==> src/rtl/pipe_pkg.sv <==
// Shared widths, field layouts and control bit positions for the MIPS stage registers.
// No logic; types and constants only.
// Imported by pipe_slot and pipe_stage_reg.
package pipe_pkg;

  // IF/ID: fetched instruction and its link address
  localparam int IFID_CTRL_W   = 1;
  localparam int IFID_DATA_W   = 64;
  // ID/EXE: decoded controls, operands and destination candidates
  localparam int IDEXE_CTRL_W  = 8;
  localparam int IDEXE_DATA_W  = 106;
  // EXE/MEM: ALU result, store data and destination register
  localparam int EXEMEM_CTRL_W = 4;
  localparam int EXEMEM_DATA_W = 69;
  // MEM/WB: load data, ALU result and destination register
  localparam int MEMWB_CTRL_W  = 2;
  localparam int MEMWB_DATA_W  = 69;

  typedef struct packed {
    logic in_delay_slot;
  } ifid_ctrl_t;

  typedef struct packed {
    logic [31:0] pc_plus4;
    logic [31:0] instr;
  } ifid_data_t;

  typedef struct packed {
    logic       mem_to_reg;
    logic       reg_write;
    logic       mem_write;
    logic       mem_read;
    logic       alu_src;
    logic       reg_dst;
    logic [1:0] alu_op;
  } idexe_ctrl_t;

  typedef struct packed {
    logic [31:0] rs_val;
    logic [31:0] rt_val;
    logic [31:0] imm;
    logic [4:0]  rt;
    logic [4:0]  rd;
  } idexe_data_t;

  typedef struct packed {
    logic mem_to_reg;
    logic reg_write;
    logic mem_write;
    logic mem_read;
  } exemem_ctrl_t;

  typedef struct packed {
    logic [31:0] alu_res;
    logic [31:0] rt_val;
    logic [4:0]  reg_dest;
  } exemem_data_t;

  typedef struct packed {
    logic mem_to_reg;
    logic reg_write;
  } memwb_ctrl_t;

  typedef struct packed {
    logic [31:0] mem_rdata;
    logic [31:0] alu_res;
    logic [4:0]  reg_dest;
  } memwb_data_t;

  // Control bit positions inside the packed control words
  localparam int EXEMEM_MEM_READ_BIT   = 0;
  localparam int EXEMEM_MEM_WRITE_BIT  = 1;
  localparam int EXEMEM_REG_WRITE_BIT  = 2;
  localparam int EXEMEM_MEM_TO_REG_BIT = 3;
  localparam int MEMWB_REG_WRITE_BIT   = 0;
  localparam int MEMWB_MEM_TO_REG_BIT  = 1;

  // Number of held entries from the two slot valid flags
  function automatic logic [1:0] occ_count(input logic a, input logic b);
    return {1'b0, a} + {1'b0, b};
  endfunction

endpackage

==> src/rtl/pipe_slot.sv <==
// One valid-tagged storage entry (control + data) of a stage register.
// Latency: loaded value visible after the next rising edge.
// No flow control of its own; the owner decides load/clear each cycle.
// Ports: clk, rst_n (sync, active-low), flush, load, clear, ld_ctrl/ld_data in;
//        valid, ctrl, data out.
module pipe_slot
  import pipe_pkg::*;
#(
  parameter int CTRL_W = EXEMEM_CTRL_W,
  parameter int DATA_W = EXEMEM_DATA_W
) (
  input  logic              clk,
  input  logic              rst_n,
  input  logic              flush,
  input  logic              load,
  input  logic              clear,
  input  logic [CTRL_W-1:0] ld_ctrl,
  input  logic [DATA_W-1:0] ld_data,
  output logic              valid,
  output logic [CTRL_W-1:0] ctrl,
  output logic [DATA_W-1:0] data
);

  // Flush beats load so a beat accepted during a squash is dropped;
  // payload registers are left alone on flush/clear (output gating hides ctrl).
  always_ff @(posedge clk) begin
    if (!rst_n) begin
      valid <= 1'b0;
      ctrl  <= '0;
      data  <= '0;
    end else if (flush) begin
      valid <= 1'b0;
    end else if (load) begin
      valid <= 1'b1;
      ctrl  <= ld_ctrl;
      data  <= ld_data;
    end else if (clear) begin
      valid <= 1'b0;
    end
  end

endmodule

==> src/rtl/pipe_stage_reg.sv <==
// Valid/ready inter-stage pipeline register with flush, bubble gating and stall counter.
// Latency 1 cycle; throughput 1 beat/cycle in both SKID modes.
// SKID=1: registered in_ready via a second entry; SKID=0: in_ready = !out_valid | out_ready.
// Ports: clk, rst_n, flush; in_valid/in_ready/in_ctrl/in_data upstream;
//        out_valid/out_ready/out_ctrl/out_data downstream; occupancy, stall_cnt status.
module pipe_stage_reg
  import pipe_pkg::*;
#(
  parameter int CTRL_W = EXEMEM_CTRL_W,
  parameter int DATA_W = EXEMEM_DATA_W,
  parameter int SKID   = 1,
  parameter int CNT_W  = 16
) (
  input  logic              clk,
  input  logic              rst_n,
  input  logic              flush,
  input  logic              in_valid,
  output logic              in_ready,
  input  logic [CTRL_W-1:0] in_ctrl,
  input  logic [DATA_W-1:0] in_data,
  output logic              out_valid,
  input  logic              out_ready,
  output logic [CTRL_W-1:0] out_ctrl,
  output logic [DATA_W-1:0] out_data,
  output logic [1:0]        occupancy,
  output logic [CNT_W-1:0]  stall_cnt
);

  logic              m_vld;
  logic [CTRL_W-1:0] m_ctrl;
  logic [DATA_W-1:0] m_data;
  logic              s_vld;
  logic              acc;
  logic              dlv;

  assign acc = in_valid & in_ready;
  assign dlv = m_vld & out_ready;

  if (SKID != 0) begin : g_skid
    logic [CTRL_W-1:0] s_ctrl;
    logic [DATA_W-1:0] s_data;
    logic              m_free;  // main entry is empty or leaving this cycle

    assign m_free   = ~m_vld | out_ready;
    // s_vld is a flop, so no path from out_ready to in_ready
    assign in_ready = ~s_vld;

    // Main refills from skid first (older beat), else from the input
    pipe_slot #(.CTRL_W(CTRL_W), .DATA_W(DATA_W)) u_main (
      .clk     (clk),
      .rst_n   (rst_n),
      .flush   (flush),
      .load    (m_free & (s_vld | acc)),
      .clear   (dlv),
      .ld_ctrl (s_vld ? s_ctrl : in_ctrl),
      .ld_data (s_vld ? s_data : in_data),
      .valid   (m_vld),
      .ctrl    (m_ctrl),
      .data    (m_data)
    );

    // Skid catches a beat only when main is occupied and stuck
    pipe_slot #(.CTRL_W(CTRL_W), .DATA_W(DATA_W)) u_skid (
      .clk     (clk),
      .rst_n   (rst_n),
      .flush   (flush),
      .load    (acc & ~m_free),
      .clear   (m_free),
      .ld_ctrl (in_ctrl),
      .ld_data (in_data),
      .valid   (s_vld),
      .ctrl    (s_ctrl),
      .data    (s_data)
    );
  end else begin : g_single
    assign s_vld    = 1'b0;
    assign in_ready = ~m_vld | out_ready;

    pipe_slot #(.CTRL_W(CTRL_W), .DATA_W(DATA_W)) u_main (
      .clk     (clk),
      .rst_n   (rst_n),
      .flush   (flush),
      .load    (acc),
      .clear   (dlv),
      .ld_ctrl (in_ctrl),
      .ld_data (in_data),
      .valid   (m_vld),
      .ctrl    (m_ctrl),
      .data    (m_data)
    );
  end

  assign out_valid = m_vld;
  // Bubbles carry all-zero control so downstream write enables stay off
  assign out_ctrl  = m_vld ? m_ctrl : '0;
  assign out_data  = m_data;
  assign occupancy = occ_count(m_vld, s_vld);

  // Saturating stall counter; only reset clears it
  always_ff @(posedge clk) begin
    if (!rst_n) begin
      stall_cnt <= '0;
    end else if (out_valid && !out_ready && (stall_cnt != '1)) begin
      stall_cnt <= stall_cnt + CNT_W'(1);
    end
  end

endmodule
==> config.mk <==
export PLATFORM = ihp-sg13g2
export DESIGN_NAME = pipe_stage_reg
export DESIGN_NICKNAME = d
export VERILOG_FILES = /design/src/rtl/pipe_pkg.sv /design/src/rtl/pipe_slot.sv /design/src/rtl/pipe_stage_reg.sv
export SDC_FILE = /design/constraint.sdc
export NUM_CORES = 1
export LEC_CHECK = 0
export ABC_AREA = 1
export BUFFER_PORTS_ARGS = -buffer_cell sg13g2_buf_2
export CAP_MARGIN = 10
export CORE_MARGIN = 20
export CORE_UTILIZATION = 30
export CTS_BUF_LIST = sg13g2_buf_2 sg13g2_buf_4 sg13g2_buf_8
export CTS_CLUSTER_SIZE = 6
export DETAILED_ROUTE_END_ITERATION = 6
export GPL_TIMING_DRIVEN = 0
export PLACE_DENSITY_LB_ADDON = 0.12
export SLEW_MARGIN = 5
export SYNTH_ARGS = -nofsm -noshare
export SYNTH_HDL_FRONTEND = slang
export SYNTH_HIERARCHICAL = 1
export SYNTH_SLANG_ARGS = --single-unit
==> constraint.sdc <==
create_clock -name clk -period 2.64 [get_ports clk]
set_input_delay 0.132 -clock clk [delete_from_list [all_inputs] [get_ports clk]]
set_output_delay 0.132 -clock clk [all_outputs]
set_load 0.01 [all_outputs]
* Yosys cells after proc, flatten, opt, wreduce, memory -nomap -nowiden *
Index checks and enable logic that the tools add are counted.

word-level totals
  flip-flop bits (word level) = 164
  bits of input ports = 78
  output and inout port bits = 93
  word-level logic and storage cells = 36

cells by class
  add/sub/neg operators = 2
  equal/unequal tests = 1
  muxes and demuxes = 7
  bitwise operators = 11
  reduce and logical (&&, ||, !) cells = 8

operators with widths
  operator                                        count
  two-way mux 69 bit                              1
  adder 16 x 1 -> 16 bit (second input constant)  1
  inequality test 16 bit (second input constant)  1
  two-way mux 4 bit                               2
  inverter 1 bit                                  5
  bitwise AND 1 bit                               4
  two-way mux 1 bit                               4
  AND reduction 2 bit                             2
  nonzero test 2 bit                              2
  adder 1 x 1 -> 2 bit                            1
  logical AND 1 bit                               2
  bitwise OR 1 bit                                2
  OR reduction 2 bit                              1
  logical NOT 1 bit                               1

* Logic depth before layout (Yosys ltp) *
Gate-level depths: netlist of the first run.

  word-level depth = 5
  depth in mapped cells = 12
  gate-level depth less buffers = 11

* Modules after synthesis *
Netlist of the first run, hierarchy kept.

modules (own cells, without submodules)
  module          times used  cells each  area an instance (µm²)  seq. area each (µm²)
  pipe_slot       2           471         7,867.2                 3,625.2
  pipe_stage_reg  1           213         3,155.2                 783.8

* Worst setup path after synthesis of the first run *
OpenSTA, ideal clock, no wires.

  kind = reg-to-reg
  start point = reg stall_cnt[1]
  end point = reg stall_cnt[0]
  setup time = 0.122 ns
  data arrival time = 1.344 ns
  data required time = 2.518 ns
  path slack = 1.174 ns
  cell stages (with the launch flop) = 13
  path buffers = 2
  clock period less this slack = 1.466 ns
  path through = dfrbpq_1 -> nand2_2 -> nor3_2 -> nand4_1 -> nor3_2 -> nand3_1 -> nor3_2 -> nand3_1 -> buf_4 -> buf_8 -> nand2_1 -> nand2_1 -> a21oi_2

on the way
  cells in the longest elaborated chain, start to end = 2

ends and longest elaborated chain
  element                 RTL line               text
  start, declared         pipe_stage_reg.sv:26   output logic [CNT_W-1:0] stall_cnt
  start signal, assigned  pipe_stage_reg.sv:104  stall_cnt <= stall_cnt + CNT_W'(1);
  inequality test 16 bit  pipe_stage_reg.sv:103  end else if (out_valid && !out_ready && (stall_cnt != '1)) begin
  logical AND 1 bit       pipe_stage_reg.sv:103

Every way passes these cells.
A chain may end at the register's enable or synchronous reset.

* Worst setup path after layout of the first run *
  start point = reg g_skid.u_main.valid
  end point = reg g_skid.u_main.data[5]

on the way
  cells in the longest elaborated chain, start to end = 4

ends and longest elaborated chain
  element                        RTL line              text
  start, declared                pipe_slot.sv:19       output logic valid,
  start signal, assigned         pipe_slot.sv:28       valid <= 1'b0;
  start signal, assigned         pipe_slot.sv:32       valid <= 1'b0;
  start signal, assigned         pipe_slot.sv:34       valid <= 1'b1;
  inverter 1 bit                 pipe_stage_reg.sv:44  assign m_free = ~m_vld | out_ready;
  bitwise OR 1 bit               pipe_stage_reg.sv:44
  bitwise AND 1 bit              pipe_stage_reg.sv:53  .load (m_free & (s_vld | acc)),
  AND reduction 2 bit (no line)  n/a
  end signal, assigned           pipe_slot.sv:36       data <= ld_data;
  end, declared                  pipe_slot.sv:21       output logic [DATA_W-1:0] data

Every way passes these cells.

==> summary by stage, run 1 <==
Outcome
The flow ran to the end, but the final reports show violations. The checks that failed: max-fanout violations.

Global routing
The Metal4 track utilization from global routing is 0.000507. The number of antenna violations at the first check in global routing is 0. The via count of the first global-routing pass is between 8k and 9k. The first global-routing pass estimated between 50000 and 60000 um of wire. For this run, global-route usage on Metal2 was measured as 0.149.

The combined global-route utilization of all metal layers is 0.0616. Metal2 is the most crowded layer. Global routing finished with a remaining overflow of 0. Entering global routing, the biggest net connects 17 pins. The Metal3 layer usage reported by global route is 0.102.

Timing
The number of hold violations in the final report is 0. Across the routed clock network, the largest skew measured is 3.63 ps. The worst path in the final design needs a cycle of ~2400 ps, including I/O delays and setup. The max-fanout violation count is 1. The share of the clock period used by the worst path after layout is 0.910. Adding up every negative setup slack in the final design gives 0 ps. Setup repair after global routing left no endpoint under its margin. For the pin with the worst max-slew slack, the measured transition is 489 ps. The final worst-path setup slack is approximately 240 ps.

The count of pins over their slew limit is 0. The worst pin sits at a relative slew slack of 0.805. Setup violations remaining at the end of the flow were counted as 0. Based on the critical path, the design can be clocked at up to 416 MHz.

Clock network
The H-tree generated during clock tree synthesis spans 5 levels. Post-CTS timing repair inserted 0 buffers for setup. Clock-pin slew was measured on the worst setup and hold paths at 30 ps. The clock insertion delay at the later pin of the skew report is around 310 ps.

The TritonCTS clock tree is built. For this design, the sink count on the clock tree is 164. CTS placed an instance of sg13g2_buf_8 at the clock tree root.

The maximum number of buffers from clock root to sink is 3. The clock buffer count from CTS is 49.

Pwr
Of the total power, the clock network draws 0.345. Of the total power, the share spent switching nets is 0.177. The register share of total power is 0.559.

The total power density per cell area is roughly 270 nW/um2. In this run the static leakage power is 2.53 uW. The part of the total power dissipated in combinational logic is 0.097. Across the VDD grid, the largest voltage drop is around 4400 uV. The internal portion of the total power is roughly 5200 uW. The net switching power of the design is 1110 uW.

Logic synthesis
The average cell area after synthesis is 16.4 um2. The largest total area in the synthesized netlist belongs to sg13g2_dfrbpq_1. The fraction of the yosys area taken by sequential cells is 0.425.

The cell area that synthesis handed to floorplanning was 18900 um2. The most common cell in the synthesized netlist is sg13g2_nand2_2. By area the synthesized netlist is led by sg13g2_dfrbpq_1 (43%), sg13g2_nand2_2 (15%), sg13g2_mux2_1 (7.0%). Ranked by instance count, the synthesized netlist is headed by sg13g2_nand2_2 (256), sg13g2_inv_1 (169), sg13g2_dfrbpq_1 (164).

Yosys printed 5 warnings. The synthesized design contains 164 register bits. The share of synthesized area in the top cell type comes to 0.425. The post-synthesis cell type count is 28. Synthesis produced a netlist whose cell count is 1155. The dominant register cell in the synthesized netlist is sg13g2_dfrbpq_1.

Critical path
For the worst setup path, the data required time is 2840 ps. The slowest stage of the critical path belongs to the cell sg13g2_buf_1. The maximum fanout along the worst path is 8.

The startpoint identified for the worst register-to-register timing path is g_skid.u_main/valid$_SDFFE_PP0P_. The launching instance or port of the critical path is g_skid.u_main/valid$_SDFFE_PP0P_. The critical path data arrival time is 2600 ps. In this design, the critical path's most frequently occurring cell is sg13g2_buf_1. The sort of element at the end of the critical path is a register. The worst setup path is launched from a register. The critical setup path kind is reg -> reg.

The signal on the critical path passes through buf_1, nor2b_1, buf_1, buf_1, a21oi_1, inv_2, nor2_2, buf_8, buf_1, buf_8, buf_1, nand2b_2, nor2b_2. In this design, the largest share of critical-path delay is due to buffers and inverters. The buffering stage count on the worst path with inverters included is 8. On the worst path, the slowest cell contributes a delay of 390 ps.

Floorplan
Measured along the x axis, the die boundary spans ~290 um. The number of cell rows is 65. The top-level port count is between 150 and 200. The die is 291 um tall. The tap cell count is 0.

The die covers 84600 um2. The core region is about 62000 um2. The initial cell density of the core is 0.307.

Run
The tool flagged a number of max-cap violations equal to 0.

Finish
The combined area of the multi-input logic cells is roughly 8300 um2. The antenna cell count is 0. The number of inserted filler cells in the final layout is 4021. After the last flow step, the layout net total stands at 1675. The sequential cells in the finished layout cover a total of 8030 um2.

The area growth from synthesis to layout is 23.0%. The fraction of layout instances using a drive strength above 1 is 0.403. The final standard cell area without fillers is roughly 23000 um2.

Placement
Buffers placed on the I/O ports in this run total approximately 170. Before CTS, the worst setup slack after placement is -562 ps. Once detailed placement completed, the half-perimeter wirelength came to 30700 um.

The final RePlAce weighted congestion is 0.505. The placed instance area is 22000 um2.

Route
After detailed routing, the average wire length per cell comes to 24.4 um. After the first detailed-routing iteration, the DRC count stood at 223. The first detailed-routing pass took 4 iterations. The detail route stage leaves a number of antenna-violating nets equal to 0.

The detailed-route DRC error count is 0. The detailed-route wire length is 39000 um. Dividing the detail-routed via count by the number of cells gives between 4 and 5. The via count of the routed design is roughly 7.4k.

Min path
The tightest min-delay check is of the in -> reg type. The startpoint identified for the worst hold timing path is in_data[15].
==> worst register-to-register path, stage delays in order, from the launching register on <==
cell and delay [ps]:
sg13g2_dfrbpq_1 230, sg13g2_buf_1 210, sg13g2_nor2b_1 150, sg13g2_buf_1 100
sg13g2_buf_1 160, sg13g2_a21oi_1 190, sg13g2_inv_2 70, sg13g2_nor2_2 60
sg13g2_buf_8 90, sg13g2_buf_1 390, sg13g2_buf_8 190, sg13g2_buf_1 270
sg13g2_nand2b_2 90, sg13g2_nor2b_2 100
==> cell usage in the layout (no fill, tap or decap), drive strengths merged <==
| cell | instances |
|---|---|
| nand3 | 11 |
| nor2 | 10 |
| and2 | 2 |
| inv | 177 |
| o21ai | 1 |
| nor2b | 150 |
| xor2 | 1 |
| tiehi | 164 |
| mux2 | 73 |
| xnor2 | 4 |
| a21oi | 18 |
| dlygate4sd3 | 1 |
| dfrbpq | 164 |
| nand2 | 328 |
| nor3 | 7 |
| nand4 | 1 |
| nand2b | 148 |
| buf | 339 |
==> repair_timing <==
item / 4_1_cts / 5_1_grt
hold buffers: 1 / 0
resized for setup: 5 / 2
setup endpoints to repair: 119 / 57
endpoints found under the hold margin: 10 / 0
==> cells by family (layout without fill, tap and decap cells) <==
kind of cell / after synthesis / count (layout) / share of synthesized area
simple gates: 657 / 657 / 0.357
mux: 73 / 73 / 0.0701
compound gates: 19 / 19 / 0.00941
other cells: 3 / 164 / 0.00115
flops: 164 / 164 / 0.425
xor+xnor: 5 / 5 / 0.00384
buf+inv: 234 / 517 / 0.133
==> stage by stage <==
stage               instances  power [uW]   util  hold WS [ps]
floorplan                1316        3950      -           234
global placement         1485        4130  0.351           299
detailed placement       1545        4160  0.358           295
CTS                      1599        6350  0.377          4.97
global route             1599        6520  0.377          9.55
finish                   1599        6280  0.377          47.4
==> final cells by class <==
class	instances	area share
Multi-Input combinational cell	754	0.358
Sequential cell	164	0.346
Timing Repair Buffer	230	0.0861
Buffer	61	0.0672
Tie cell	164	0.0512
Clock buffer	49	0.0497
Inverter	173	0.0411
Clock inverter	4	0.000937
==> state kept, by name, indices dropped and copies added (netlist names) <==
name	cells
stall_cnt	16
g_skid.u_main/valid	1
g_skid.u_main/data	69
g_skid.u_main/ctrl	4
g_skid.u_skid/ctrl	4
g_skid.u_skid/data	69
g_skid.u_skid/valid	1
==> power groups by stage <==
stage          sequential [uW]  clock, uW  combinational (uW)
3_3_place_gp              3540          0                 592
4_1_cts                   3510       2220                 620
2_1_floorplan             3550          0                 403
5_1_grt                   3510       2340                 672
3_5_place_dp              3540          0                 619
6_report                  3510       2160                 607
==> metal layers <==
metal   vias to the layer above  routed length, um
Metal1                     4265                  -
Metal2                     3051              21500
Metal5                        -                  0
Metal4                        0                248
Metal3                       37              17300
==> path summary, 6_finish.rpt <==
| path | to | slack, ps | depth (start not counted) |
|---|---|---|---|
| hold reg to reg | g_skid.u_skid/valid$_SDFFE_PP0P_ | 290 | 2 |
| setup / recovery | g_skid.u_main/data[5]$_SDFFE_PN0P_ | 240 | 13 |
| hold / removal | g_skid.u_skid/data[15]$_SDFFE_PN0P_ | 50 | 3 |
| setup reg to reg | g_skid.u_main/data[5]$_SDFFE_PN0P_ | 240 | 13 |
(Power assumes the default switching activity.)
==> run 2: changes to the inputs <==
Settings changed: ABC_AREA 1 to unset.
==> run 2 against run 1 <==
  * Die area is 8.0% lower
  * Area after synthesis is 9.2% lower
  * Non-clock buffer count is 6 higher
  * Maximum frequency is 5.0% higher
  * Highest routed layer unchanged
  * Clock power hardly changed
  * Utilization is 0.70 points higher
  * Final cell count is 19% lower
  * Hold slack better by 2.0 ps
  * Flip-flop and latch count stayed put
  * Total power is 2.6% lower
  * The run still ends with max-fanout violations unresolved
  * Count of clock-buffer cells in the layout stayed put
==> summary by stage, run 2 <==
Route
The final routed wire length divided by cell count came to 29.3 um (+20%). The count of TritonRoute iterations in the first routing pass was 6 (+2). The detailed-route wire length is 38100 um (-2.3%). The number of nets with antenna violations after routing was 0 (unchanged). The detail-routed via count per cell came to 5.12 (+11%). The detailed-route DRC error count was 0 (unchanged).

The DRC violation total after the first TritonRoute iteration is 183 (-18%). The via count of the routed design is 6653 (-9.5%).

Finish
In the layout the commonest cells are sg13g2_and2_1 (304), sg13g2_mux2_1 (215), sg13g2_buf_2 (173), sg13g2_dfrbpq_1 (164), sg13g2_tiehi (164). The most common cell after layout, fill and taps aside is sg13g2_and2_1. The final standard cell area without fillers is 21500 um2 (-7.5%). The largest registers in the layout are g_skid.u_main/data: 69 flops, g_skid.u_skid/data: 69 flops, stall_cnt: 16 flops.

The growth of design area from synthesis to finish is 25.3%. The number of nets in the layout was 1376 (-18%). The antenna cell count is 0 (unchanged). The fraction of layout instances using a drive strength above 1 was 0.218 (-0.186).

Clock network
The clock buffer count from CTS is 49 (unchanged). The clock insertion delay at the later pin of the skew report is 310 ps (about the same). The master cell of the clock root buffer is sg13g2_buf_8. The clock net sink count is 164 (unchanged).

The clock transition time at the flip-flop clock pins of the worst setup and hold paths is 30 ps (about the same). The TritonCTS clock tree is built. The maximum number of buffers from clock root to sink is 3 (unchanged). The H-tree depth reported by CTS was 5 (unchanged). The number of buffers added for setup after CTS is 0 (unchanged). The number of hold buffers added after cts is 0 (-1).

Timing
Setup repair after global routing left no endpoint under its margin. The post-route minimum period is 2290 ps (-114 ps). The count of pins over their slew limit is 0 (unchanged). The normalized max-slew margin came to 0.860 (+0.0556). The transition time at the pin with the least slew margin came to 350 ps (-139 ps). The number of hold violations in the final report came to 0 (unchanged). The max-fanout violation count came to 1 (unchanged). The final clock skew is 6.66 ps (+3.04 ps). The share of the clock period used by the worst path after layout is 0.867 (-0.0433).

The achievable frequency is 437 MHz (+5.0%). The final count of negative-setup-slack endpoints came to 0 (unchanged).

Logic synthesis
The average cell area after synthesis is 20.1 um2 (+23%). Ranked by instance count, the synthesized netlist is headed by sg13g2_and2_1 (304), sg13g2_mux2_1 (215), sg13g2_dfrbpq_1 (164). After synthesis, the cell types taking the most area are sg13g2_dfrbpq_1 (47%), sg13g2_mux2_1 (23%), sg13g2_and2_1 (16%).

The cell with the most instances after synthesis is sg13g2_and2_1. The fraction of synthesized cell area in xor and xnor cells came to 0.000846 (-0.00300). The area share of the largest cell type after synthesis is 0.468 (+0.0432). The simple-gate portion of the synthesized area is 0.200 (-0.157). The post-synthesis cell type count is 32 (+14%). By area, the combinational part of the netlist is dominated by multiplexers.

The post-synthesis mux area share is 0.234 (+0.164). The cell type with the highest aggregate area in the netlist is sg13g2_dfrbpq_1. The synthesized instance count is 854 (-26%). The fraction of the yosys area taken by sequential cells came to 0.468 (+0.0432). The summed instance area of the synthesized netlist is 17100 um2 (-9.2%). The count of state elements after synthesis is 164 (unchanged).

The area fraction in compound gates after synthesis is 0.0103 (+0.000849). The number of warnings reported in the yosys synthesis log is 5 (unchanged). In the synthesized netlist the dominant register cell turns out to be sg13g2_dfrbpq_1.

Floorplan
The initial cell density of the core is 0.307 (about the same). The area inside the core boundary was 55900 um2 (-9.2%). The die outline height is 279 um (-4.1%).

The die span in x came to 279 um (-4.1%). The area enclosed by the die boundary is 77900 um2 (-8.0%). The number of cell rows is 62 (-4.6%). The top-level port count was 171 (unchanged). The tap cell count was 0 (unchanged).

Critical path
The buffering stage count on the worst path with inverters included came to 9 (+1). Traced cell by cell, the critical path runs through buf_1, buf_1, buf_2, buf_1, o21ai_1, inv_1, nor2b_2, buf_16, buf_4, buf_16, buf_1, mux2_1. The critical setup path kind is reg -> reg. The maximum fanout along the worst path is 8 (unchanged). The sort of element at the start of the critical path is a register. The worst setup path is captured at a register.

The cell with the largest stage delay on the worst path is sg13g2_buf_1. The largest incremental delay on the critical path is 230 ps (-160 ps). The cell occurring most often along the worst timing path is sg13g2_buf_1. Among cell families on the critical path, the largest total delay comes from buffers and inverters. The required time of the worst setup path is 2830 ps (about the same).

The critical path data arrival time is 2480 ps (-120 ps).

Global routing
The number of antenna violations at the first check in global routing came to 0 (unchanged). The largest net degree at the start of global routing is 17 (unchanged). The Metal3 layer usage reported by global route was 0.111 (+0.00892). The first-pass GRT wire length is 56300 um (-2.8%). The Metal2 track demand over resource is 0.153 (+0.00474).

The combined global-route utilization of all metal layers is 0.0650 (+0.00345). The Metal4 track utilization from global routing was 0 (-0.000507). The via count of the first global-routing pass is 7516 (-6.9%). The busiest layer in global routing is Metal2. The sum of overflow across all layers after global routing is 0 (unchanged).

Placement
The placed instance area is 20300 um2 (-7.8%). The count of input and output buffers is 169 (unchanged). The half-perimeter wire length after placement is 29400 um (-4.1%). The final RePlAce weighted congestion is 0.501 (-0.95%).

Min path
In this run the worst hold path is classified as in -> reg.

Pwr
The total power density per cell area is 284 nW/um2 (+5.2%). The reported leakage power is 2.28 uW (-9.9%). The maximum resistive drop on vdd was 4810 uV (+10%).

The total power after layout is 6110 uW (-2.6%).

Outcome
The final reports fail on max-fanout violations. The run finished, with violations left.

Run
The max-capacitance violation count is 0 (unchanged).
-- run 2: cell count changes after synthesis, sizes merged, moves of 6 or more --
cell    before  now
a21oi       18   12
and2         2  304
inv        173   11
mux2        73  221
nand2      328   11
nand2b     148    4
nand4        1    9
nor2b      150    3
-- run 2: logic make-up after synthesis --
family,after synthesis
multiplexers,221
buffers and inverters,76
XOR/XNOR,1
other,3
flip-flops,164
AND/OR/NAND/NOR,370
AO/OA/AOI/OAI,19
-- run 2: repair_timing --
item / CTS / global route
hold endpoints to repair: 0 / 0
setup endpoints to repair: 127 / 56
resized for setup: 3 / 1
-- run 2: layout make-up --
cell class / count / area, um2
Multi-Input combinational cell: 611 / 7640
Fill cell: 3553 / 34400
Timing Repair Buffer: 232 / 2000
Sequential cell: 164 / 8030
Inverter: 11 / 65.3
Buffer: 65 / 1390
Clock buffer: 49 / 1160
Clock inverter: 4 / 21.8
Tie cell: 164 / 1190
-- run 2: where the power goes --
group,total (uW),switching [uW],internal (uW)
registers,3470,21.8,3450
clock network,2170,807,1360
logic,470,211,259
total,6110,1040,5070
-- run 2: path summary, 6_finish.rpt --
check | from | end | slack [ps] | depth (start not counted)
setup / recovery | g_skid.u_skid/valid$_SDFFE_PP0P_ | g_skid.u_main/data[28]$_SDFFE_PN0P_ | 350 | 12
hold / removal | flush | g_skid.u_main/valid$_SDFFE_PP0P_ | 50 | 3
setup reg to reg | g_skid.u_skid/valid$_SDFFE_PP0P_ | g_skid.u_main/data[28]$_SDFFE_PN0P_ | 350 | 12
hold reg to reg | stall_cnt[9]$_SDFFE_PN0P_ | stall_cnt[9]$_SDFFE_PN0P_ | 300 | 2
-- run 2: through the flow --
stage                     std cells  utilization  hold WS [ps]  setup slack, ps  TNS (ps)
after detailed placement       1247        0.363           293             -399    -23870
after floorplan                1015            -           243             1230         0
after global placement         1184        0.355           290              520         0
after CTS                      1300        0.384          16.7             59.6         0
final                          1300        0.385          49.5              351         0
after global routing           1300        0.385          12.4             53.6         0
-- run 2: worst reg2reg max path: cells and delay by family, from the launching register on --
family	cells	stage delay, ps
AND/OR/NAND/NOR	1	140
buffers and inverters	9	1520
AO/OA/AOI/OAI	1	90
multiplexers	1	220
flip-flops	1	180
-- run 2: per-layer routing --
metal	vias up	routed length, um
Metal1	3708	-
Metal3	12	17900
Metal5	-	0
Metal2	2933	20200
Metal4	0	45
